[src/rtl/fmes_bcd_conv_pkg.sv]
// Shared constants and state encoding for the frequency-meter BCD conversion path.
// The meter and display blocks reuse these same definitions.
package fmes_bcd_conv_pkg;

  localparam int FMES_NBIT = 16;
  localparam int FMES_NDIG = 5;

  typedef enum logic [1:0] {
    S_IDLE  = 2'd0,
    S_SHIFT = 2'd1,
    S_DONE  = 2'd2
  } state_t;

endpackage

[src/rtl/fmes_bcd_conv_adj.sv]
// Single BCD digit correction used before each double-dabble shift.
// Applies +3 to a digit of 5 or more, so that the next left shift carries correctly.
module bcd_dig_adj (
  input  logic [3:0] dig_i,
  output logic [3:0] dig_o
);

  assign dig_o = (dig_i >= 4'd5) ? (dig_i + 4'd3) : dig_i;

endmodule

[src/rtl/fmes_bcd_conv.sv]
// Captures the frequency word on the divider strobe and converts it to packed BCD.
// Uses a serial shift-and-add-3 with a leading-zero blank mask and a one-cycle done strobe.
module fmes_bcd_conv
  import fmes_bcd_conv_pkg::*;
#(
  parameter int N_BIT = FMES_NBIT,
  parameter int N_DIG = FMES_NDIG
) (
  input  logic               clk,
  input  logic               rst_n,
  input  logic               st,
  input  logic [N_BIT-1:0]   F,
  output logic [4*N_DIG-1:0] BCD,
  output logic [N_DIG-1:0]   BL,
  output logic               busy,
  output logic               ok_BCD
);

  localparam int CNT_W = $clog2(N_BIT + 1);
  localparam logic [N_DIG-1:0]  BL_RST   = {{(N_DIG-1){1'b1}}, 1'b0};
  localparam logic [CNT_W-1:0]  CNT_LAST = CNT_W'(N_BIT);

  state_t             state_q, state_d;
  logic [N_BIT-1:0]   bin_q, bin_d;
  logic [4*N_DIG-1:0] acc_q, acc_d, acc_adj;
  logic [CNT_W-1:0]   cnt_q, cnt_d;
  logic [4*N_DIG-1:0] bcd_q, bcd_d;
  logic [N_DIG-1:0]   bl_q, bl_d;
  logic               ok_q, ok_d;

  // A digit is blanked while it and every digit above it are zero; units never blank.
  function automatic logic [N_DIG-1:0] blank_mask(input logic [4*N_DIG-1:0] v);
    logic zero_above;
    blank_mask = '0;
    zero_above = 1'b1;
    for (int i = N_DIG - 1; i >= 1; i--) begin
      zero_above    = zero_above & (v[4*i +: 4] == 4'd0);
      blank_mask[i] = zero_above;
    end
  endfunction

  for (genvar g = 0; g < N_DIG; g++) begin : g_adj
    bcd_dig_adj u_adj (
      .dig_i (acc_q[4*g +: 4]),
      .dig_o (acc_adj[4*g +: 4])
    );
  end

  always_comb begin
    state_d = state_q;
    bin_d   = bin_q;
    acc_d   = acc_q;
    cnt_d   = cnt_q;
    bcd_d   = bcd_q;
    bl_d    = bl_q;
    ok_d    = 1'b0;
    case (state_q)
      S_IDLE: begin
        if (st) begin
          bin_d   = F;
          acc_d   = '0;
          cnt_d   = '0;
          state_d = S_SHIFT;
        end
      end
      S_SHIFT: begin
        // The cycle after the last shift only hands over to DONE, giving the fixed latency.
        if (cnt_q == CNT_LAST) begin
          state_d = S_DONE;
        end else begin
          {acc_d, bin_d} = {acc_adj, bin_q} << 1;
          cnt_d          = cnt_q + CNT_W'(1);
        end
      end
      S_DONE: begin
        bcd_d   = acc_q;
        bl_d    = blank_mask(acc_q);
        ok_d    = 1'b1;
        state_d = S_IDLE;
      end
      default: state_d = S_IDLE;
    endcase
  end

  always_ff @(posedge clk) begin
    if (!rst_n) begin
      state_q <= S_IDLE;
      bin_q   <= '0;
      acc_q   <= '0;
      cnt_q   <= '0;
      bcd_q   <= '0;
      bl_q    <= BL_RST;
      ok_q    <= 1'b0;
    end else begin
      state_q <= state_d;
      bin_q   <= bin_d;
      acc_q   <= acc_d;
      cnt_q   <= cnt_d;
      bcd_q   <= bcd_d;
      bl_q    <= bl_d;
      ok_q    <= ok_d;
    end
  end

  assign BCD    = bcd_q;
  assign BL     = bl_q;
  assign busy   = (state_q != S_IDLE);
  assign ok_BCD = ok_q;

endmodule

[config.mk]
export PLATFORM = asap7
export DESIGN_NAME = fmes_bcd_conv
export DESIGN_NICKNAME = d
export VERILOG_FILES = /design/src/rtl/fmes_bcd_conv_pkg.sv /design/src/rtl/fmes_bcd_conv_adj.sv /design/src/rtl/fmes_bcd_conv.sv
export SDC_FILE = /design/constraint.sdc
export NUM_CORES = 1
export LEC_CHECK = 0
export BUFFER_PORTS_ARGS = -buffer_cell BUFx2_ASAP7_75t_R
export CELL_PAD_IN_SITES_DETAIL_PLACEMENT = 1
export CELL_PAD_IN_SITES_GLOBAL_PLACEMENT = 2
export CORE_MARGIN = 2
export CORE_UTILIZATION = 29
export CORNER = TC
export DETAILED_ROUTE_END_ITERATION = 7
export PLACE_DENSITY_LB_ADDON = 0.08
export SLEW_MARGIN = 20
export SYNTH_ARGS = -nofsm -noshare
export SYNTH_HDL_FRONTEND = slang
export SYNTH_SLANG_ARGS = --single-unit
[constraint.sdc]
# times in ps, capacitances in fF
create_clock -name clk -period 480 [get_ports clk]
set_clock_uncertainty 15 [all_clocks]
set_input_delay 72 -clock clk [delete_from_list [all_inputs] [get_ports clk]]
set_output_delay 72 -clock clk [all_outputs]
set_load 1 [all_outputs]
[asap7_excerpts/config.mk]
# From asap7/config.mk (excerpt)
# The design's config.mk overrides what is set with ?=.
export DONT_USE_CELLS          = *x1p*_ASAP7* *xp*_ASAP7*
export DONT_USE_CELLS          += SDF* ICG*
export IO_PLACER_H             ?= M4
export IO_PLACER_V             ?= M5
export MIN_ROUTING_LAYER       ?= M2
export MIN_CLK_ROUTING_LAYER   ?= M4
export MAX_ROUTING_LAYER       ?= M7
[asap7_excerpts/tech.lef]
# From asap7/lef/asap7_tech_1x_201209.lef (excerpt)
LAYER M1
  TYPE ROUTING ;
  DIRECTION VERTICAL ;
  PITCH 0.036 ;
  WIDTH 0.018 ;
END M1
LAYER M2
  TYPE ROUTING ;
  DIRECTION HORIZONTAL ;
  WIDTH 0.018 ;
  PITCH 0.045 0.036 ;
END M2
LAYER M3
  TYPE ROUTING ;
  DIRECTION VERTICAL ;
  PITCH 0.036 ;
  WIDTH 0.018 ;
END M3
LAYER M4
  TYPE ROUTING ;
  DIRECTION HORIZONTAL ;
  PITCH 0.048 ;
  WIDTH 0.024 ;
END M4
LAYER M5
  TYPE ROUTING ;
  DIRECTION VERTICAL ;
  PITCH 0.048 ;
  WIDTH 0.024 ;
END M5
LAYER M6
  TYPE ROUTING ;
  DIRECTION HORIZONTAL ;
  PITCH 0.064 ;
  WIDTH 0.032 ;
END M6
LAYER M7
  TYPE ROUTING ;
  DIRECTION VERTICAL ;
  PITCH 0.064 ;
  WIDTH 0.032 ;
  TYPE ROUTING ;
  DIRECTION VERTICAL ;
END M7
# From asap7/lef/asap7sc7p5t_28_R_1x_220121a.lef (excerpt)
SITE asap7sc7p5t
  CLASS CORE ;
  SIZE 0.054 BY 0.270 ;
END asap7sc7p5t
[asap7_excerpts/setRC.tcl]
# From asap7/setRC.tcl (excerpt)
# Resistance in kohm and capacitance in fF, per um of wire. Final timing uses extracted values instead.
set_layer_rc -layer M2 -resistance 4.62311E-02 -capacitance 1.84542E-01
set_layer_rc -layer M3 -resistance 3.63251E-02 -capacitance 1.53955E-01
set_layer_rc -layer M4 -resistance 2.03083E-02 -capacitance 1.89434E-01
set_layer_rc -layer M5 -resistance 1.93005E-02 -capacitance 1.71593E-01
set_layer_rc -layer M6 -resistance 1.18619E-02 -capacitance 1.76146E-01
set_layer_rc -layer M7 -resistance 1.25311E-02 -capacitance 1.47030E-01
set_wire_rc -signal -resistance 3.23151E-02 -capacitance 1.73323E-01
set_wire_rc -clock -resistance 5.13971E-02 -capacitance 1.44549E-01
[asap7_excerpts/cells.lib]
/* Excerpt of the cell library that the flow read, with its values unchanged. It holds, for a
   selection of cell families, the type with the most instances after synthesis (run 1). It also
   covers part of the worst setup path after layout (run 1). Delay tables are given for some arcs of
   that path, cut to the rows and columns near its slews and loads. All files have the units and
   conditions of the first. Everything else is left out. */
/* asap7/lib/NLDM/asap7sc7p5t_AO_RVT_TT_nldm_211120.lib.gz */
library (asap7sc7p5t_AO_RVT_TT_nldm_211120) {
  delay_model : table_lookup;
  capacitive_load_unit (1,ff);
  leakage_power_unit : "1pW";
  time_unit : "1ps";
  voltage_unit : "1V";
  nom_temperature : 25;
  nom_voltage : 0.7;
  operating_conditions (PVT_0P7V_25C) {
    process : 1;
    temperature : 25;
    voltage : 0.7;
  }
  cell (AO21x1_ASAP7_75t_R) {
    area : 0.08748;
    leakage_power () {
      value : 121.333;
    }
    pin (Y) {
      direction : output;
      function : "(A1 * A2) + (B)";
    }
    pin (A1) {
      direction : input;
      capacitance : 0.556025;
      rise_capacitance : 0.556025;
      fall_capacitance : 0.547479;
    }
    pin (A2) {
      direction : input;
      capacitance : 0.57002;
      rise_capacitance : 0.57002;
      fall_capacitance : 0.56961;
    }
    pin (B) {
      direction : input;
      capacitance : 0.570737;
      rise_capacitance : 0.56451;
      fall_capacitance : 0.570737;
    }
  }
}
/* asap7/lib/NLDM/asap7sc7p5t_INVBUF_RVT_TT_nldm_220122.lib.gz */
library (asap7sc7p5t_INVBUF_RVT_TT_nldm_211120) {
  lu_table_template (delay_template_7x7_x1) {
    variable_1 : input_net_transition;
    variable_2 : total_output_net_capacitance;
  }
  cell (BUFx2_ASAP7_75t_R) {
    area : 0.0729;
    pin (Y) {
      direction : output;
      function : "A";
      timing () {
        related_pin : "A";
        timing_sense : positive_unate;
        timing_type : combinational;
        cell_rise (delay_template_7x7_x1) {
          index_1 ("20, 40, 80");
          index_2 ("1.44, 2.88, 5.76");
          values ( \
            "22.2077, 25.515, 31.5351", \
            "27.6291, 31.04, 37.1229", \
            "34.9755, 38.488, 44.615" \
          );
        }
      }
    }
    pin (A) {
      direction : input;
      capacitance : 0.534279;
      rise_capacitance : 0.534279;
      fall_capacitance : 0.53423;
    }
  }
  cell (BUFx3_ASAP7_75t_R) {
    area : 0.08748;
    pin (Y) {
      direction : output;
      function : "A";
      timing () {
        related_pin : "A";
        timing_sense : positive_unate;
        timing_type : combinational;
        cell_fall (delay_template_7x7_x1) {
          index_1 ("10, 20, 40");
          index_2 ("23.04, 46.08");
          values ( \
            "43.6936, 68.7655", \
            "47.1618, 72.2073", \
            "53.6814, 78.6843" \
          );
        }
      }
    }
    pin (A) {
      direction : input;
      capacitance : 0.62959;
      rise_capacitance : 0.62959;
      fall_capacitance : 0.629566;
    }
  }
  cell (INVx1_ASAP7_75t_R) {
    area : 0.04374;
    leakage_power () {
      value : 51.1588;
    }
    pin (Y) {
      direction : output;
      function : "!A";
    }
    pin (A) {
      direction : input;
      capacitance : 0.619928;
      rise_capacitance : 0.619928;
      fall_capacitance : 0.619647;
    }
  }
}
/* asap7/lib/NLDM/asap7sc7p5t_OA_RVT_TT_nldm_211120.lib.gz */
library (asap7sc7p5t_OA_RVT_TT_nldm_211120) {
  cell (OA211x2_ASAP7_75t_R) {
    area : 0.11664;
    leakage_power () {
      value : 158.446;
    }
    pin (Y) {
      direction : output;
      function : "(A1 * B * C) + (A2 * B * C)";
    }
    pin (A1) {
      direction : input;
      capacitance : 0.488092;
      rise_capacitance : 0.483123;
      fall_capacitance : 0.488092;
    }
    pin (A2) {
      direction : input;
      capacitance : 0.516908;
      rise_capacitance : 0.516651;
      fall_capacitance : 0.516908;
    }
    pin (B) {
      direction : input;
      capacitance : 0.393812;
      rise_capacitance : 0.393812;
      fall_capacitance : 0.387549;
    }
    pin (C) {
      direction : input;
      capacitance : 0.404454;
      rise_capacitance : 0.404454;
      fall_capacitance : 0.395856;
    }
  }
}
/* asap7/lib/NLDM/asap7sc7p5t_SEQ_RVT_TT_nldm_220123.lib */
library (asap7sc7p5t_SEQ_RVT_TT_nldm_220123) {
  lu_table_template (delay_template_7x7) {
    variable_1 : input_net_transition;
    variable_2 : total_output_net_capacitance;
  }
  cell (DFFHQNx1_ASAP7_75t_R) {
    area : 0.2916;
    leakage_power () {
      value : 229.737;
    }
    pin (QN) {
      direction : output;
      function : "IQN";
    }
    pin (CLK) {
      direction : input;
      capacitance : 0.474736;
      rise_capacitance : 0.474467;
      fall_capacitance : 0.474736;
    }
    pin (D) {
      direction : input;
      capacitance : 0.558822;
      rise_capacitance : 0.558822;
      fall_capacitance : 0.555706;
    }
    ff (IQN,IQNN) {
      clocked_on : "CLK";
      next_state : "!D";
    }
  }
  cell (DFFHQNx2_ASAP7_75t_R) {
    area : 0.30618;
    pin (QN) {
      direction : output;
      function : "IQN";
      timing () {
        related_pin : "CLK";
        timing_sense : non_unate;
        timing_type : rising_edge;
        cell_fall (delay_template_7x7) {
          index_1 ("20, 40");
          index_2 ("2.88, 5.76, 11.52");
          values ( \
            "68.0518, 77.445, 91.1746", \
            "73.7106, 83.1076, 96.8401" \
          );
        }
      }
    }
    pin (CLK) {
      direction : input;
      capacitance : 0.474859;
      rise_capacitance : 0.474859;
      fall_capacitance : 0.474516;
    }
    pin (D) {
      direction : input;
      capacitance : 0.559029;
      rise_capacitance : 0.559029;
      fall_capacitance : 0.555874;
    }
    ff (IQN,IQNN) {
      clocked_on : "CLK";
      next_state : "!D";
    }
  }
}
/* asap7/lib/NLDM/asap7sc7p5t_SIMPLE_RVT_TT_nldm_211120.lib.gz */
library (asap7sc7p5t_SIMPLE_RVT_TT_nldm_211120) {
  lu_table_template (delay_template_7x7_x1) {
    variable_1 : input_net_transition;
    variable_2 : total_output_net_capacitance;
  }
  cell (NAND2x1_ASAP7_75t_R) {
    area : 0.08748;
    leakage_power () {
      value : 91.2355;
    }
    pin (Y) {
      direction : output;
      function : "(!A) + (!B)";
      timing () {
        related_pin : "B";
        timing_sense : negative_unate;
        timing_type : combinational;
        cell_rise (delay_template_7x7_x1) {
          index_1 ("40, 80, 160");
          index_2 ("0.72, 1.44, 2.88");
          values ( \
            "17.7759, 22.5123, 29.8862", \
            "24.1527, 30.6965, 40.686", \
            "33.4962, 42.2914, 56.0224" \
          );
        }
      }
    }
    pin (A) {
      direction : input;
      capacitance : 0.990183;
      rise_capacitance : 0.990183;
      fall_capacitance : 0.953971;
    }
    pin (B) {
      direction : input;
      capacitance : 0.990331;
      rise_capacitance : 0.988843;
      fall_capacitance : 0.990331;
    }
  }
}
# --- Yosys cells after proc, flatten, opt, wreduce, memory -nomap -nowiden ---
# Cells that the tools add are included.
totals:
  regBits: 68
  in_bits: 19
  elab_cells: 54
classes:
  n_addsub: 6
  n_lt_le_gt_ge: 5
  n_eq_ne: 6
  mux: 18
  n_bitwise: 3
  n_reduce_logical: 9
op_table:
  columns: ["op", "n"]
  rows:
  - ["20-bit 2-to-1 mux", 2]
  - ["20-bit case mux with 2 select lines", 1]
  - ["16-bit 2-to-1 mux", 2]
  - ["16-bit case mux with 2 select lines", 1]
  - ["4-bit by 3-bit >= comparator with 1-bit output (second input constant)", 5]
  - ["4-bit by 2-bit adder with 4-bit output (second input constant)", 4]
  - ["4-bit logical NOT", 4]
  - ["4-bit 2-to-1 mux", 4]
  - ["5-bit 2-to-1 mux", 2]
  - ["5-bit case mux with 2 select lines", 1]
  - ["2-bit inequality test (second input constant)", 3]
  - ["5-bit by 1-bit adder with 5-bit output (second input constant)", 1]
  - ["5-bit == test (second input constant)", 1]
  - ["2-bit 2-to-1 mux", 2]
  - ["2-bit case mux with 2 select lines", 1]
  - ["2-bit nonzero test", 2]
  - ["3-bit by 2-bit adder with 3-bit output (second input constant)", 1]
  - ["1-bit bitwise AND", 3]
  - ["3-bit 2-to-1 mux", 1]
  - ["3-bit AND reduction", 1]
  - ["2-bit by 1-bit == test with 1-bit output (second input constant)", 1]
  - ["2-bit == test (second input constant)", 1]
  - ["2-bit logical NOT", 1]
  - ["2-bit AND reduction", 1]
  - ["1-bit 2-to-1 mux", 1]

# --- Longest topological paths before layout ---
# Gate-level depths: netlist (run 1).
depth:
  word_depth: 4
  ltp_mapped: 7
  depth_no_buf: 4

# --- By module ---
# A second synthesis (run 1) with hierarchy kept.
unflattened:
  hier_cells: 381
  area_unflattened_um2: 48.974
modules_own_cells:
  columns: ["module", "n_inst", "cells_per_inst", "area_each_um2"]
  rows:
  - ["fmes_bcd_conv", 1, 316, 42.559]
  - ["bcd_dig_adj", 5, 13, 1.283]

# --- Least setup slack after synthesis (run 1) ---
# No wires, ideal clock.
synth_path:
  path_type: "register to register"
  start: "reg cnt_q[0]"
  end: "reg bin_q[2]"
  arrival_time_ps: 220.8
  t_required_ps: 444.9
  slack_ps: 224.1
  stages_incl_launch_ff: 7
  path_cell_list: "DFFHQNx1 BUFx6f AND4x2 AOI22x1 NAND2x2 BUFx3 OA211x2"
synth_between:
  elab_chain_len: 3
synth_lines:
  columns: ["item", "line_no", "source"]
  rows:
  - ["start, declared", "fmes_bcd_conv.sv:26", "logic [CNT_W-1:0] cnt_q, cnt_d;"]
  - ["start signal, assigned", "fmes_bcd_conv.sv:98", "cnt_q <= cnt_d;"]
  - ["5-bit == test", "fmes_bcd_conv.sv:68", "if (cnt_q == CNT_LAST) begin"]
  - ["2-bit inequality test (no line)", null, null]
  - ["3-bit AND reduction (no line)", null, null]
  - ["end signal, assigned", "fmes_bcd_conv.sv:96", "bin_q <= bin_d;"]
  - ["end, declared", "fmes_bcd_conv.sv:24", "logic [N_BIT-1:0] bin_q, bin_d;"]
# Every way passes these cells.
# A chain may end at the register's enable or synchronous reset.

# --- Final worst setup path (run 1) ---
layout_path:
  start: "reg state_q[1]"
  end: "out busy"
layout_between:
  elab_chain_len: 1
layout_lines:
  columns: ["item", "line_no", "source"]
  rows:
  - ["start, declared", "fmes_bcd_conv.sv:23", "state_t state_q, state_d;"]
  - ["start signal, assigned", "fmes_bcd_conv.sv:95", "state_q <= state_d;"]
  - ["2-bit nonzero test", "fmes_bcd_conv.sv:107", "assign busy = (state_q != S_IDLE);"]
  - ["end, declared", "fmes_bcd_conv.sv:15", "output logic busy,"]
# Every way passes these cells.

# --- Cells and area after synthesis (run 1), for the excerpt's cell types ---
synth_cell_usage:
  columns: ["lib_cell", "n", "total_area_um2"]
  rows:
  - ["DFFHQNx1", 68, 19.829]
  - ["AO21x1", 64, 5.599]
  - ["INVx1", 56, 2.449]
  - ["OA211x2", 45, 5.249]
  - ["NAND2x1", 32, 2.799]
  - ["BUFx2", 27, 1.968]
  - ["BUFx3", 8, 0.700]
  - ["other types (23)", 121, 12.655]
  - ["total", 421, 51.249]

# --- Worst setup path after layout (run 1), arc by arc ---
# With extracted wires. A load is pins plus wire; the timer also models wire resistance, so a delay can differ from the table's value at that load.
layout_launch:
  path_type: "register to output"
  launch_clk_at_ps: 61.6
layout_path_arcs:
  columns: ["lib_cell", "pins", "edge_in_out", "wire_delay_in_ps", "in_slew_ps", "fanout", "output_load_fF", "arc_delay_ps", "t_out_ps"]
  rows:
  - ["DFFHQNx2", "CLK->QN", "rise->fall", 0.0, 21.0, 3, 3.21, 69.3, 130.9]
  - ["BUFx3", "A->Y", "fall->fall", 0.2, 31.7, 52, 39.15, 63.0, 194.0]
  - ["NAND2x1", "B->Y", "fall->rise", 13.4, 109.5, 1, 0.80, 28.4, 235.8]
  - ["BUFx2", "A->Y", "rise->rise", 0.1, 30.4, 1, 1.28, 24.6, 260.5]
layout_path_end:
  arrival_time_ps: 260.7
  t_required_ps: 393.0
  slack_ps: 132.3

==> flow_summary.html, run 1 <==
<table>
<tr><th>Metric</th><th>Value</th></tr>
<tr><th colspan="2">Synthesis</th></tr>
<tr><td>Simple-gate share of the synthesized area</td><td>0.170</td></tr>
<tr><td>Number of nets in the synthesized netlist</td><td>440</td></tr>
<tr><td>Post-Syn Area per Cell</td><td>0.122 um^2</td></tr>
<tr><td>Complex-gate fraction of the synthesized area</td><td>0.320</td></tr>
<tr><td>Area fraction of the dominant cell type after synthesis</td><td>0.387</td></tr>
<tr><td>Cell count after synthesis</td><td>421</td></tr>
<tr><td>Warning count from the yosys run</td><td>1</td></tr>
<tr><td>Dominant combinational cell family by area after synthesis</td><td>compound AO/OA/AOI/OAI gates</td></tr>
<tr><td>Fraction of the mapped netlist area in adder cells</td><td>0</td></tr>
<tr><td>Register area share after synthesis</td><td>0.387</td></tr>
<tr><td>Cell types occupying the most area after synthesis</td><td>DFFHQNx1 39%, AO21x1 11%, OA211x2 10%, NAND2x1 5.5%, INVx1 4.8%</td></tr>
<tr><td>Most frequent cells after synthesis</td><td>68 x DFFHQNx1, 64 x AO21x1, 56 x INVx1, 45 x OA211x2, 32 x NAND2x1</td></tr>
<tr><td>Library cell with the highest instance count after synthesis</td><td>DFFHQNx1</td></tr>
<tr><td>Post-Syn Area</td><td>51.2 um^2</td></tr>
<tr><td>FFs w/ async S/R, synth</td><td>0</td></tr>
<tr><td>Main synth FF type</td><td>DFFHQNx1</td></tr>
<tr><td>Register bit count reported by yosys</td><td>68</td></tr>
<tr><td>Synth area leader</td><td>DFFHQNx1</td></tr>
<tr><td>Xor/xnor cell area share of the yosys netlist</td><td>0.0125</td></tr>
<tr><td>Number of distinct standard cells referenced by the synthesized netlist</td><td>30</td></tr>
<tr><th colspan="2">STA</th></tr>
<tr><td>Hold violation total from the final report</td><td>0</td></tr>
<tr><td>Slew at the pin closest to its max-slew limit</td><td>154 ps</td></tr>
<tr><td>RSZ-0062 raised after global routing</td><td>false</td></tr>
<tr><td>Worst hold slack</td><td>32.3 ps</td></tr>
<tr><td>Fin crit share</td><td>0.724</td></tr>
<tr><td>Min Tclk post-route</td><td>348 ps</td></tr>
<tr><td>Pins over their slew limit</td><td>0</td></tr>
<tr><td>Slack of the critical path</td><td>132 ps</td></tr>
<tr><td>Slew headroom</td><td>0.518</td></tr>
<tr><td>Total negative slack</td><td>0 ps</td></tr>
<tr><td>Achievable frequency</td><td>2.88 GHz</td></tr>
<tr><td>Number of endpoints failing setup at the final stage</td><td>0</td></tr>
<tr><th colspan="2">Final layout</th></tr>
<tr><td>Combined area of the multi-input logic cells</td><td>25.8 um^2</td></tr>
<tr><td>Diode insertion count for antenna repair</td><td>0</td></tr>
<tr><td>Filler cell count in the final layout</td><td>991</td></tr>
<tr><td>Net count, final</td><td>463</td></tr>
<tr><td>Share of cells above drive strength 1</td><td>0.337</td></tr>
<tr><td>Area added between synthesis and finish</td><td>9.02%</td></tr>
<tr><td>Final instance area</td><td>55.9 um^2</td></tr>
<tr><td>Final Util</td><td>0.326</td></tr>
<tr><td>Seq. cell area</td><td>19.8 um^2</td></tr>
<tr><td>Final Instance Count excl. Fillers</td><td>541</td></tr>
<tr><th colspan="2">Floorplanning</th></tr>
<tr><td>Die Area</td><td>299 um^2</td></tr>
<tr><td>Core Rows</td><td>48</td></tr>
<tr><td>Initial Utilization</td><td>0.299</td></tr>
<tr><td>Overall die height</td><td>17.3 um</td></tr>
<tr><td>Area of the placeable core</td><td>171 um^2</td></tr>
<tr><td>Die X</td><td>17.3 um</td></tr>
<tr><td>I/O pin count</td><td>46</td></tr>
<tr><th colspan="2">Clocking</th></tr>
<tr><td>Post-CTS Resized</td><td>0</td></tr>
<tr><td>Clk sink count</td><td>68</td></tr>
<tr><td>H-tree Lvls</td><td>3</td></tr>
<tr><td>Count of hold buffers inserted by post-cts repair</td><td>0</td></tr>
<tr><td>CTS Root Cell</td><td>BUFx4</td></tr>
<tr><td>Clock-pin slew on the worst setup and hold paths</td><td>21 ps</td></tr>
<tr><td>Worst-Skew Late Latency</td><td>62 ps</td></tr>
<tr><td>Number of buffers inserted by post-CTS setup repair</td><td>0</td></tr>
<tr><td>Worst-case clock buffer depth</td><td>2</td></tr>
<tr><td>CTS tree</td><td>done</td></tr>
<tr><td>Clock buffer count from CTS</td><td>9</td></tr>
<tr><th colspan="2">Pwr</th></tr>
<tr><td>Power density relative to cell area</td><td>5440 mW/mm^2</td></tr>
<tr><td>Leak Pwr</td><td>52.7 nW</td></tr>
<tr><td>IR drop worst, VDD</td><td>1.12 mV</td></tr>
<tr><td>Overall power consumption</td><td>0.304 mW</td></tr>
<tr><th colspan="2">Detailed routing</th></tr>
<tr><td>Ratio of routed vias to standard cells</td><td>6.68</td></tr>
<tr><td>M3 wire len</td><td>511 um</td></tr>
<tr><td>Avg WL per Cell</td><td>2.17 um</td></tr>
<tr><td>Length of routed M4 wiring</td><td>64 um</td></tr>
<tr><td>Total number of vias</td><td>3616</td></tr>
<tr><td>Initial drt markers</td><td>63</td></tr>
<tr><td>Number of nets with antenna violations after detailed routing</td><td>0</td></tr>
<tr><td>Total wire length</td><td>1170 um</td></tr>
<tr><td>Number of detailed-routing iterations run before antenna repair</td><td>4</td></tr>
<tr><td>WL M2</td><td>555 um</td></tr>
<tr><td>DRC violation count after routing</td><td>0</td></tr>
<tr><th colspan="2">Worst setup path</th></tr>
<tr><td>Critical path arrival</td><td>261 ps</td></tr>
<tr><td>Critical path type</td><td>reg -&gt; out</td></tr>
<tr><td>Critical Path Sink Type</td><td>output port</td></tr>
<tr><td>Critical path fanouts, max</td><td>52</td></tr>
<tr><td>Critical path launch point type</td><td>register</td></tr>
<tr><td>Required time of the critical path</td><td>393 ps</td></tr>
<tr><th colspan="2">Job</th></tr>
<tr><td>Total of max-cap violations</td><td>0</td></tr>
<tr><th colspan="2">Placed design</th></tr>
<tr><td>Sum of net half-perimeters after detailed placement</td><td>768 um</td></tr>
<tr><td>Total of buffers placed on input and output ports</td><td>44</td></tr>
<tr><td>Placed cell areas</td><td>54.7 um^2</td></tr>
<tr><td>Number of placed instances, taps included</td><td>529</td></tr>
<tr><td>Worst setup slack before clock tree synthesis</td><td>139 ps</td></tr>
<tr><td>GPL Wtd Cong</td><td>0.519</td></tr>
<tr><th colspan="2">GRT</th></tr>
<tr><td>Number of global-route vias before repair</td><td>3423</td></tr>
<tr><td>Total GRT Usage</td><td>0.0483</td></tr>
<tr><td>Pin count of the biggest net entering global routing</td><td>53</td></tr>
<tr><td>Total overflow reported by the global router</td><td>0</td></tr>
<tr><td>Wire length of the first global-routing pass</td><td>1840 um</td></tr>
<tr><th colspan="2">Hold path</th></tr>
<tr><td>Type of the most critical hold path</td><td>in -&gt; reg</td></tr>
<tr><th colspan="2">Run status</th></tr>
<tr><td>Run status</td><td>completed</td></tr>
</table>
flip-flops by register name, indices dropped and copies added, names as in the netlist:
name / cells
ok_BCD: 1
state_q: 2
bin_q: 16
BL: 4
cnt_q: 5
acc_q: 20
BCD: 20
where the power goes:
group          internal, mW  switching (mW)
combinational        0.0144          0.0174
clock                0.0417          0.0564
sequential            0.172         0.00249
worst max-delay path: stages, from the launching register on:
cell and delay [ps]:
DFFHQNx2 69, BUFx3 63, NAND2x1 28, BUFx2 25
cell families after synthesis:
kind of cell	count (synthesis)
AO/OA/AOI/OAI	156
XOR/XNOR	4
buffers and inverters	95
flip-flops	68
other	1
AND/OR/NAND/NOR	97
layout make-up:
cell class | instances | share of cell area
flip-flops and latches | 68 | 0.355
tie cells | 1 | 0.000783
well taps | 96 | 0.0501
repair buffers | 50 | 0.0668
clock buffers | 12 | 0.0211
inverters | 57 | 0.0449
multi-input cells | 257 | 0.461
placed cells by master (no fill, tap or decap):
cell type  count
DFFHQNx1      67
AND2x2         7
TIELOx1        1
BUFx4          9
NAND2x2        1
AOI211x1       2
OR4x1          2
OA21x2        19
AO22x1         1
AOI21x1       18
AO211x2        1
OAI21x1        2
INVx2          1
NOR2x1         9
BUFx2         46
INVx1         56
BUFx4f         1
OR2x2          6
AND5x1         1
DFFHQNx2       1
AND3x1        25
NAND2x1       32
AND4x2         2
OR4x2          1
BUFx3          6
OR3x1         10
XNOR2x2        4
OA211x2       45
AOI22x1        1
AO21x1        64
AO221x1        3
AND4x1         1
path summary, 6_finish.rpt:
path	start	end	slack [ps]	cells after the start
min	rst_n	cnt_q[1]$_SDFFE_PN0P_	32	4
min reg2reg	bin_q[15]$_SDFFE_PN0P_	acc_q[0]$_SDFFE_PN0P_	55	2
max reg2reg	cnt_q[0]$_SDFFE_PN0P_	cnt_q[2]$_SDFFE_PN0P_	144	4
max	state_q[1]$_SDFFE_PN0P_	busy	132	3
layer usage:
layer,GRT usage,up-vias,part of all wire
M7,0,-,0
M2,0.115,1993,0.47
M3,0.0864,111,0.44
M1,-,1473,-
M5,0.0189,0,0.036
M4,0.0160,39,0.055
M6,0,0,0
Note: power is estimated with default switching activity, not from simulation.
==> inputs of run 2 (changes only) <==
- clock period: 480 -> 330 ps (I/O delays scaled with it)
==> flow_summary.html, run 2 (synthesized netlist as in run 1, its figures left out) <==
<table>
<tr><th>Metric</th><th>Value</th></tr>
<tr><th colspan="2">Pwr</th></tr>
<tr><td>Switching power summed over all nets</td><td>0.116 mW (+52%)</td></tr>
<tr><td>Power density relative to cell area</td><td>8420 mW/mm^2 (+55%)</td></tr>
<tr><td>Switching share of total power</td><td>0.242 (-0.00923)</td></tr>
<tr><td>Combinational share of power</td><td>0.102 (-0.003)</td></tr>
<tr><td>Cell Int Power</td><td>0.363 mW (+59%)</td></tr>
<tr><td>Sequential fraction of design power</td><td>0.527 (-0.046)</td></tr>
<tr><td>Clock power share</td><td>0.372 (+0.049)</td></tr>
<tr><td>IR drop worst, VDD</td><td>2.12 mV (+89%)</td></tr>
<tr><td>Leak Pwr</td><td>54.1 nW (+2.7%)</td></tr>
<tr><th colspan="2">STA</th></tr>
<tr><td>Slack of the critical path</td><td>44.2 ps (-88.1 ps)</td></tr>
<tr><td>RSZ-0062 raised after global routing</td><td>false</td></tr>
<tr><td>Hold violation total from the final report</td><td>0 (unchanged)</td></tr>
<tr><td>Pins over their slew limit</td><td>0 (unchanged)</td></tr>
<tr><td>Slew at the pin closest to its max-slew limit</td><td>127 ps (-27.3 ps)</td></tr>
<tr><td>Slew headroom</td><td>0.604 (+0.0852)</td></tr>
<tr><td>Achievable frequency</td><td>3.50 GHz</td></tr>
<tr><td>Min Tclk post-route</td><td>286 ps</td></tr>
<tr><td>Number of endpoints failing setup at the final stage</td><td>0 (unchanged)</td></tr>
<tr><td>Fin crit share</td><td>0.866</td></tr>
<tr><td>Total negative slack</td><td>0 ps (unchanged)</td></tr>
<tr><th colspan="2">Final layout</th></tr>
<tr><td>Commonest non-fill, non-tap cell in the layout</td><td>DFFHQNx1</td></tr>
<tr><td>Diode insertion count for antenna repair</td><td>0 (unchanged)</td></tr>
<tr><td>Share of cells above drive strength 1</td><td>0.349 (+0.0117)</td></tr>
<tr><td>Final Util</td><td>0.331 (+0.00561)</td></tr>
<tr><td>Area added between synthesis and finish</td><td>10.9%</td></tr>
<tr><td>Final Instance Count excl. Fillers</td><td>549 (+1.5%)</td></tr>
<tr><td>Net count, final</td><td>467 (+0.86%)</td></tr>
<tr><td>Commonest cells after routing, fill and taps aside</td><td>67 x DFFHQNx1, 64 x AO21x1, 56 x INVx1</td></tr>
<tr><td>Filler cell count in the final layout</td><td>1025 (+3.4%)</td></tr>
<tr><th colspan="2">Job</th></tr>
<tr><td>Total of max-cap violations</td><td>0 (unchanged)</td></tr>
<tr><th colspan="2">Clocking</th></tr>
<tr><td>CTS Root Cell</td><td>BUFx4</td></tr>
<tr><td>Clock-pin slew on the worst setup and hold paths</td><td>22 ps (about the same)</td></tr>
<tr><td>Clk sink count</td><td>68 (unchanged)</td></tr>
<tr><td>Post-CTS Resized</td><td>0 (unchanged)</td></tr>
<tr><td>Clock buffer count from CTS</td><td>9 (unchanged)</td></tr>
<tr><td>Number of buffers inserted by post-CTS setup repair</td><td>0 (unchanged)</td></tr>
<tr><td>Worst-Skew Late Latency</td><td>63 ps (about the same)</td></tr>
<tr><td>H-tree Lvls</td><td>3 (unchanged)</td></tr>
<tr><td>Worst-case clock buffer depth</td><td>2 (unchanged)</td></tr>
<tr><td>CTS tree</td><td>done</td></tr>
<tr><td>Count of hold buffers inserted by post-cts repair</td><td>0 (unchanged)</td></tr>
<tr><th colspan="2">Floorplanning</th></tr>
<tr><td>Area of the placeable core</td><td>171 um^2 (unchanged)</td></tr>
<tr><td>Core Rows</td><td>48 (unchanged)</td></tr>
<tr><td>Initial Utilization</td><td>0.299 (unchanged)</td></tr>
<tr><td>Die Area</td><td>299 um^2 (unchanged)</td></tr>
<tr><td>Die X</td><td>17.3 um (unchanged)</td></tr>
<tr><td>Overall die height</td><td>17.3 um (unchanged)</td></tr>
<tr><td>I/O pin count</td><td>46 (unchanged)</td></tr>
<tr><th colspan="2">Detailed routing</th></tr>
<tr><td>Number of nets with antenna violations after detailed routing</td><td>0 (unchanged)</td></tr>
<tr><td>Ratio of routed vias to standard cells</td><td>6.62 (-0.91%)</td></tr>
<tr><td>Avg WL per Cell</td><td>2.16 um (-0.62%)</td></tr>
<tr><td>Total wire length</td><td>1180 um (+0.85%)</td></tr>
<tr><td>Total number of vias</td><td>3636 (+0.55%)</td></tr>
<tr><td>Initial drt markers</td><td>100 (+59%)</td></tr>
<tr><td>Number of detailed-routing iterations run before antenna repair</td><td>4 (unchanged)</td></tr>
<tr><td>DRC violation count after routing</td><td>0 (unchanged)</td></tr>
<tr><th colspan="2">Placed design</th></tr>
<tr><td>GPL Wtd Cong</td><td>0.524 (+0.94%)</td></tr>
<tr><td>Sum of net half-perimeters after detailed placement</td><td>808 um (+5.2%)</td></tr>
<tr><td>Worst setup slack before clock tree synthesis</td><td>54.9 ps (-84.5 ps)</td></tr>
<tr><td>Total of buffers placed on input and output ports</td><td>44 (unchanged)</td></tr>
<tr><td>Number of placed instances, taps included</td><td>533 (+0.76%)</td></tr>
<tr><th colspan="2">Worst setup path</th></tr>
<tr><td>Critical path arrival</td><td>221 ps (-39 ps)</td></tr>
<tr><td>Cells traversed along the worst timing path</td><td>BUFx3 &gt; NAND2x1 &gt; BUFx2</td></tr>
<tr><td>Worst setup path startpoint</td><td>state_q[0]$_SDFFE_PN0P_</td></tr>
<tr><td>Critical path type</td><td>reg -&gt; out</td></tr>
<tr><td>Critical Path Sink Type</td><td>output port</td></tr>
<tr><td>Critical path fanouts, max</td><td>15 (-71%)</td></tr>
<tr><td>Worst-path cell with the longest stage delay</td><td>DFFHQNx1</td></tr>
<tr><td>Reg-to-reg startpoint</td><td>state_q[1]$_SDFFE_PN0P_</td></tr>
<tr><td>Delay of the slowest cell on the worst path</td><td>71 ps (+2 ps)</td></tr>
<tr><td>Critical path launch point type</td><td>register</td></tr>
<tr><td>Required time of the critical path</td><td>266 ps (-128 ps)</td></tr>
<tr><th colspan="2">GRT</th></tr>
<tr><td>Wire length of the first global-routing pass</td><td>1880 um (+1.8%)</td></tr>
<tr><td>Number of global-route vias before repair</td><td>3474 (+1.5%)</td></tr>
<tr><td>Total overflow reported by the global router</td><td>0 (unchanged)</td></tr>
<tr><td>Pin count of the biggest net entering global routing</td><td>54 (+1.9%)</td></tr>
<tr><td>Total GRT Usage</td><td>0.0492 (+0.000916)</td></tr>
<tr><th colspan="2">Hold path</th></tr>
<tr><td>Type of the most critical hold path</td><td>in -&gt; reg</td></tr>
<tr><td>Startpoint of the most critical hold path</td><td>rst_n</td></tr>
<tr><th colspan="2">Run status</th></tr>
<tr><td>Run status</td><td>completed</td></tr>
</table>
run 2: changes by cell type in the layout (fill, tap and decap cells not counted), sizes merged:
cell / delta
BUF: +8
run 2: final cells by class:
| cell class | instances | area (um^2) | area share |
|---|---|---|---|
| clock buffers | 16 | 1.74 | 0.0305 |
| inverters | 57 | 2.51 | 0.0441 |
| multi-input cells | 257 | 25.8 | 0.453 |
| flip-flops and latches | 68 | 19.8 | 0.349 |
| well taps | 96 | 2.80 | 0.0493 |
| tie cells | 1 | 0.0437 | 0.000770 |
| repair buffers | 54 | 4.14 | 0.0729 |
run 2: power by group through the flow:
stage / clock network (mW) / logic [mW] / registers (mW)
final: 0.178 / 0.0486 / 0.252
after global routing: 0.190 / 0.0519 / 0.252
after CTS: 0.182 / 0.0493 / 0.252
after detailed placement: 0 / 0.0492 / 0.262
after global placement: 0 / 0.0488 / 0.262
after floorplan: 0 / 0.0421 / 0.261
run 2: routing by layer:
layer  GRT usage  share of wire  vias up  routed length, um
M1             -              -     1485                  -
M2         0.117           0.47     2000                559
M3        0.0898           0.44      106                526
M4        0.0149          0.049       45                 58
M5        0.0182          0.034        0                 40
M6             0              0        0                  0
M7             0              0        -                  0
run 2: critical path, delay by kind of cell (launching register included):
family        cells  cell delay [ps]
buf+inv           2               65
flops             1               71
simple gates      1               20
run 2: final timing paths:
path / to / slack [ps] / depth (start not counted)
worst min register to register: BL[3]$_SDFFE_PN1P_ / 56 / 2
worst max-delay path: busy / 44 / 3
worst min-delay path: cnt_q[4]$_SDFFE_PN0P_ / 6 / 2
worst max register to register: bin_q[14]$_SDFFE_PN0P_ / 52 / 5
run 2: metrics by stage:
step                      area (um^2)  hold slack, ps  power, mW
after CTS                        56.8            4.45      0.483
final                            56.8            5.87      0.479
after floorplan                  51.2            55.1      0.303
after global placement           55.1            56.1      0.311
after global routing             56.8            4.08      0.495
after detailed placement         55.1            56.2      0.311
==> inputs of run 3 (changes only) <==
==> constraint.sdc (replaced) <==
# times in ps, capacitances in fF
create_clock -name clk -period 330 [get_ports clk]
set_clock_uncertainty 15 [all_clocks]
set_input_delay 16.5 -clock clk [delete_from_list [all_inputs] [get_ports clk]]
set_output_delay 16.5 -clock clk [all_outputs]
set_load 1 [all_outputs]
==> flow_summary.html, run 3 (synthesized netlist as in run 1, its figures left out) <==
<table>
<tr><th>Metric</th><th>Value</th></tr>
<tr><th colspan="2">Hold path</th></tr>
<tr><td>Type of the most critical hold path</td><td>in -&gt; reg</td></tr>
<tr><td>Hold Path Cell Cnt</td><td>4 (+2)</td></tr>
<tr><th colspan="2">Clocking</th></tr>
<tr><td>Number of buffers inserted by post-CTS setup repair</td><td>0 (unchanged)</td></tr>
<tr><td>CTS tree</td><td>done</td></tr>
<tr><td>Worst-Skew Late Latency</td><td>64 ps (about the same)</td></tr>
<tr><td>Clk sink count</td><td>68 (unchanged)</td></tr>
<tr><td>Clock-pin slew on the worst setup and hold paths</td><td>24 ps (+2 ps)</td></tr>
<tr><td>H-tree Lvls</td><td>3 (unchanged)</td></tr>
<tr><td>Worst-case clock buffer depth</td><td>2 (unchanged)</td></tr>
<tr><td>CTS Root Cell</td><td>BUFx4</td></tr>
<tr><td>Clock buffer count from CTS</td><td>9 (unchanged)</td></tr>
<tr><th colspan="2">GRT</th></tr>
<tr><td>Number of global-route vias before repair</td><td>3562 (+2.5%)</td></tr>
<tr><td>Pin count of the biggest net entering global routing</td><td>54 (unchanged)</td></tr>
<tr><td>Wire length of the first global-routing pass</td><td>1900 um (+1.1%)</td></tr>
<tr><td>Total overflow reported by the global router</td><td>0 (unchanged)</td></tr>
<tr><td>Total GRT Usage</td><td>0.0493 (+0.000119)</td></tr>
<tr><th colspan="2">Run status</th></tr>
<tr><td>Run status</td><td>completed</td></tr>
<tr><th colspan="2">STA</th></tr>
<tr><td>Number of endpoints failing setup at the final stage</td><td>0 (unchanged)</td></tr>
<tr><td>Total negative slack</td><td>0 ps (unchanged)</td></tr>
<tr><td>Slew headroom</td><td>0.612 (+0.00880)</td></tr>
<tr><td>Pins over their slew limit</td><td>0 (unchanged)</td></tr>
<tr><td>Hold violation total from the final report</td><td>0 (unchanged)</td></tr>
<tr><td>Worst hold slack</td><td>3.44 ps (-2.43 ps)</td></tr>
<tr><td>RSZ-0062 raised after global routing</td><td>false</td></tr>
<tr><td>Achievable frequency</td><td>3.46 GHz (-1.1%)</td></tr>
<tr><td>Min Tclk post-route</td><td>289 ps (+3.32 ps)</td></tr>
<tr><td>Slack of the critical path</td><td>40.9 ps (-3.32 ps)</td></tr>
<tr><td>Slew at the pin closest to its max-slew limit</td><td>124 ps (-2.81 ps)</td></tr>
<tr><td>Fin crit share</td><td>0.876 (+0.0101)</td></tr>
<tr><th colspan="2">Final layout</th></tr>
<tr><td>Final Instance Count excl. Fillers</td><td>570 (+3.8%)</td></tr>
<tr><td>Filler cell count in the final layout</td><td>1002 (-2.2%)</td></tr>
<tr><td>Share of cells above drive strength 1</td><td>0.378 (+0.0289)</td></tr>
<tr><td>Combined area of the multi-input logic cells</td><td>25.8 um^2 (unchanged)</td></tr>
<tr><td>Net count, final</td><td>488 (+4.5%)</td></tr>
<tr><td>Seq. cell area</td><td>19.8 um^2 (unchanged)</td></tr>
<tr><td>Commonest cells after routing, fill and taps aside</td><td>67 x DFFHQNx1, 67 x BUFx2, 64 x AO21x1</td></tr>
<tr><td>Area added between synthesis and finish</td><td>13.7%</td></tr>
<tr><td>Diode insertion count for antenna repair</td><td>0 (unchanged)</td></tr>
<tr><th colspan="2">Placed design</th></tr>
<tr><td>Number of placed instances, taps included</td><td>532 (-0.19%)</td></tr>
<tr><td>Worst setup slack before clock tree synthesis</td><td>39.4 ps (-15.5 ps)</td></tr>
<tr><td>Sum of net half-perimeters after detailed placement</td><td>808 um (about the same)</td></tr>
<tr><td>Total of buffers placed on input and output ports</td><td>44 (unchanged)</td></tr>
<tr><td>GPL Wtd Cong</td><td>0.522 (-0.27%)</td></tr>
<tr><th colspan="2">Worst setup path</th></tr>
<tr><td>Worst reg2reg path depth</td><td>5 (unchanged)</td></tr>
<tr><td>Worst setup path startpoint</td><td>state_q[0]$_SDFFE_PN0P_</td></tr>
<tr><td>Critical path type</td><td>reg -&gt; reg</td></tr>
<tr><td>Required time of the critical path</td><td>366 ps (+100 ps)</td></tr>
<tr><td>Critical Path Sink Type</td><td>register</td></tr>
<tr><td>Critical path launch point type</td><td>register</td></tr>
<tr><td>R2r endpoint</td><td>bin_q[7]$_SDFFE_PN0P_</td></tr>
<tr><td>Flop2flop setup slack</td><td>41 ps (-11 ps)</td></tr>
<tr><td>Capturing instance or port of the critical path</td><td>bin_q[7]$_SDFFE_PN0P_</td></tr>
<tr><td>Critical path arrival</td><td>325 ps (+104 ps)</td></tr>
<tr><td>Critical path fanouts, max</td><td>17 (+2)</td></tr>
<tr><td>Reg-to-reg startpoint</td><td>state_q[0]$_SDFFE_PN0P_</td></tr>
<tr><th colspan="2">Detailed routing</th></tr>
<tr><td>Total wire length</td><td>1200 um (+1.3%)</td></tr>
<tr><td>Number of nets with antenna violations after detailed routing</td><td>0 (unchanged)</td></tr>
<tr><td>Length of routed M4 wiring</td><td>60 um (+3.4%)</td></tr>
<tr><td>DRC violation count after routing</td><td>0 (unchanged)</td></tr>
<tr><td>Avg WL per Cell</td><td>2.10 um (-2.5%)</td></tr>
<tr><td>M3 wire len</td><td>555 um (+5.5%)</td></tr>
<tr><td>Initial drt markers</td><td>102 (+2.0%)</td></tr>
<tr><td>Total number of vias</td><td>3737 (+2.8%)</td></tr>
<tr><td>Number of detailed-routing iterations run before antenna repair</td><td>4 (unchanged)</td></tr>
<tr><td>WL M2</td><td>547 um (-2.1%)</td></tr>
<tr><td>Ratio of routed vias to standard cells</td><td>6.56 (-1.0%)</td></tr>
<tr><th colspan="2">Pwr</th></tr>
<tr><td>Power density relative to cell area</td><td>8150 mW/mm^2 (-3.3%)</td></tr>
<tr><td>Leak Pwr</td><td>55.4 nW (+2.4%)</td></tr>
<tr><td>IR drop worst, VDD</td><td>1.68 mV (-21%)</td></tr>
<tr><th colspan="2">Floorplanning</th></tr>
<tr><td>Overall die height</td><td>17.3 um (unchanged)</td></tr>
<tr><td>Area of the placeable core</td><td>171 um^2 (unchanged)</td></tr>
<tr><td>Die Area</td><td>299 um^2 (unchanged)</td></tr>
<tr><td>Die X</td><td>17.3 um (unchanged)</td></tr>
<tr><td>Core Rows</td><td>48 (unchanged)</td></tr>
<tr><td>I/O pin count</td><td>46 (unchanged)</td></tr>
<tr><td>Initial Utilization</td><td>0.299 (unchanged)</td></tr>
<tr><th colspan="2">Job</th></tr>
<tr><td>Total of max-cap violations</td><td>0 (unchanged)</td></tr>
</table>
==> run 3: worst max-delay path, stage by stage, from the launching register on <==
cell      delay [ps]
DFFHQNx1          87
NOR2x1            31
AOI22x1           38
BUFx3             45
AO21x1            26
OA211x2           26
==> run 3: report_power, final <==
group / internal [mW] / switching (mW) / leakage (nW)
logic: 0.0251 / 0.0269 / 38.4
registers: 0.249 / 0.00301 / 15.0
clock network: 0.0791 / 0.0910 / 1.95
==> run 3: how the worst min path moves through the flow <==
stage                     start                     to  slack, ps
final                      F[4]  bin_q[4]$_SDFFE_PN0P_          3
after detailed placement   F[0]  bin_q[0]$_SDFFE_PN0P_         49
after global routing       F[4]  bin_q[4]$_SDFFE_PN0P_       0.02
after floorplan           rst_n  acc_q[0]$_SDFFE_PN0P_         29
after CTS                  F[1]  bin_q[1]$_SDFFE_PN0P_        0.3
after global placement     F[0]  bin_q[0]$_SDFFE_PN0P_         50
==> run 3: final cells by class <==
| cell class | count | share of cell area |
|---|---|---|
| clock buffer | 13 | 0.0245 |
| clock inverter | 3 | 0.00375 |
| inverter | 57 | 0.0430 |
| multi-input combinational | 257 | 0.442 |
| sequential | 68 | 0.341 |
| tap | 96 | 0.0480 |
| tie | 1 | 0.000751 |
| timing repair buffer | 75 | 0.0971 |
==> run 3: metal layers <==
| metal | vias up | share of wire | global-route usage |
|---|---|---|---|
| M1 | 1527 | - | - |
| M3 | 104 | 0.46 | 0.0919 |
| M7 | - | 0 | 0 |
| M4 | 35 | 0.050 | 0.0179 |
| M2 | 2071 | 0.46 | 0.116 |
| M5 | 0 | 0.029 | 0.0143 |
| M6 | 0 | 0 | 0 |
==> run 3: repair_timing <==
action / CTS / global route
hold buffers: 20 / 2
endpoints found under the hold margin: 21 / 2
gates resized for setup: 0 / 0
==> run 3: through the flow <==
stage	power, mW	area, um^2	util
2_1_floorplan	0.303	51.2	-
3_3_place_gp	0.311	55.0	0.321
3_5_place_dp	0.311	55.0	0.321
4_1_cts	0.480	58.1	0.339
5_1_grt	0.492	58.3	0.340
6_report	0.475	58.3	0.340
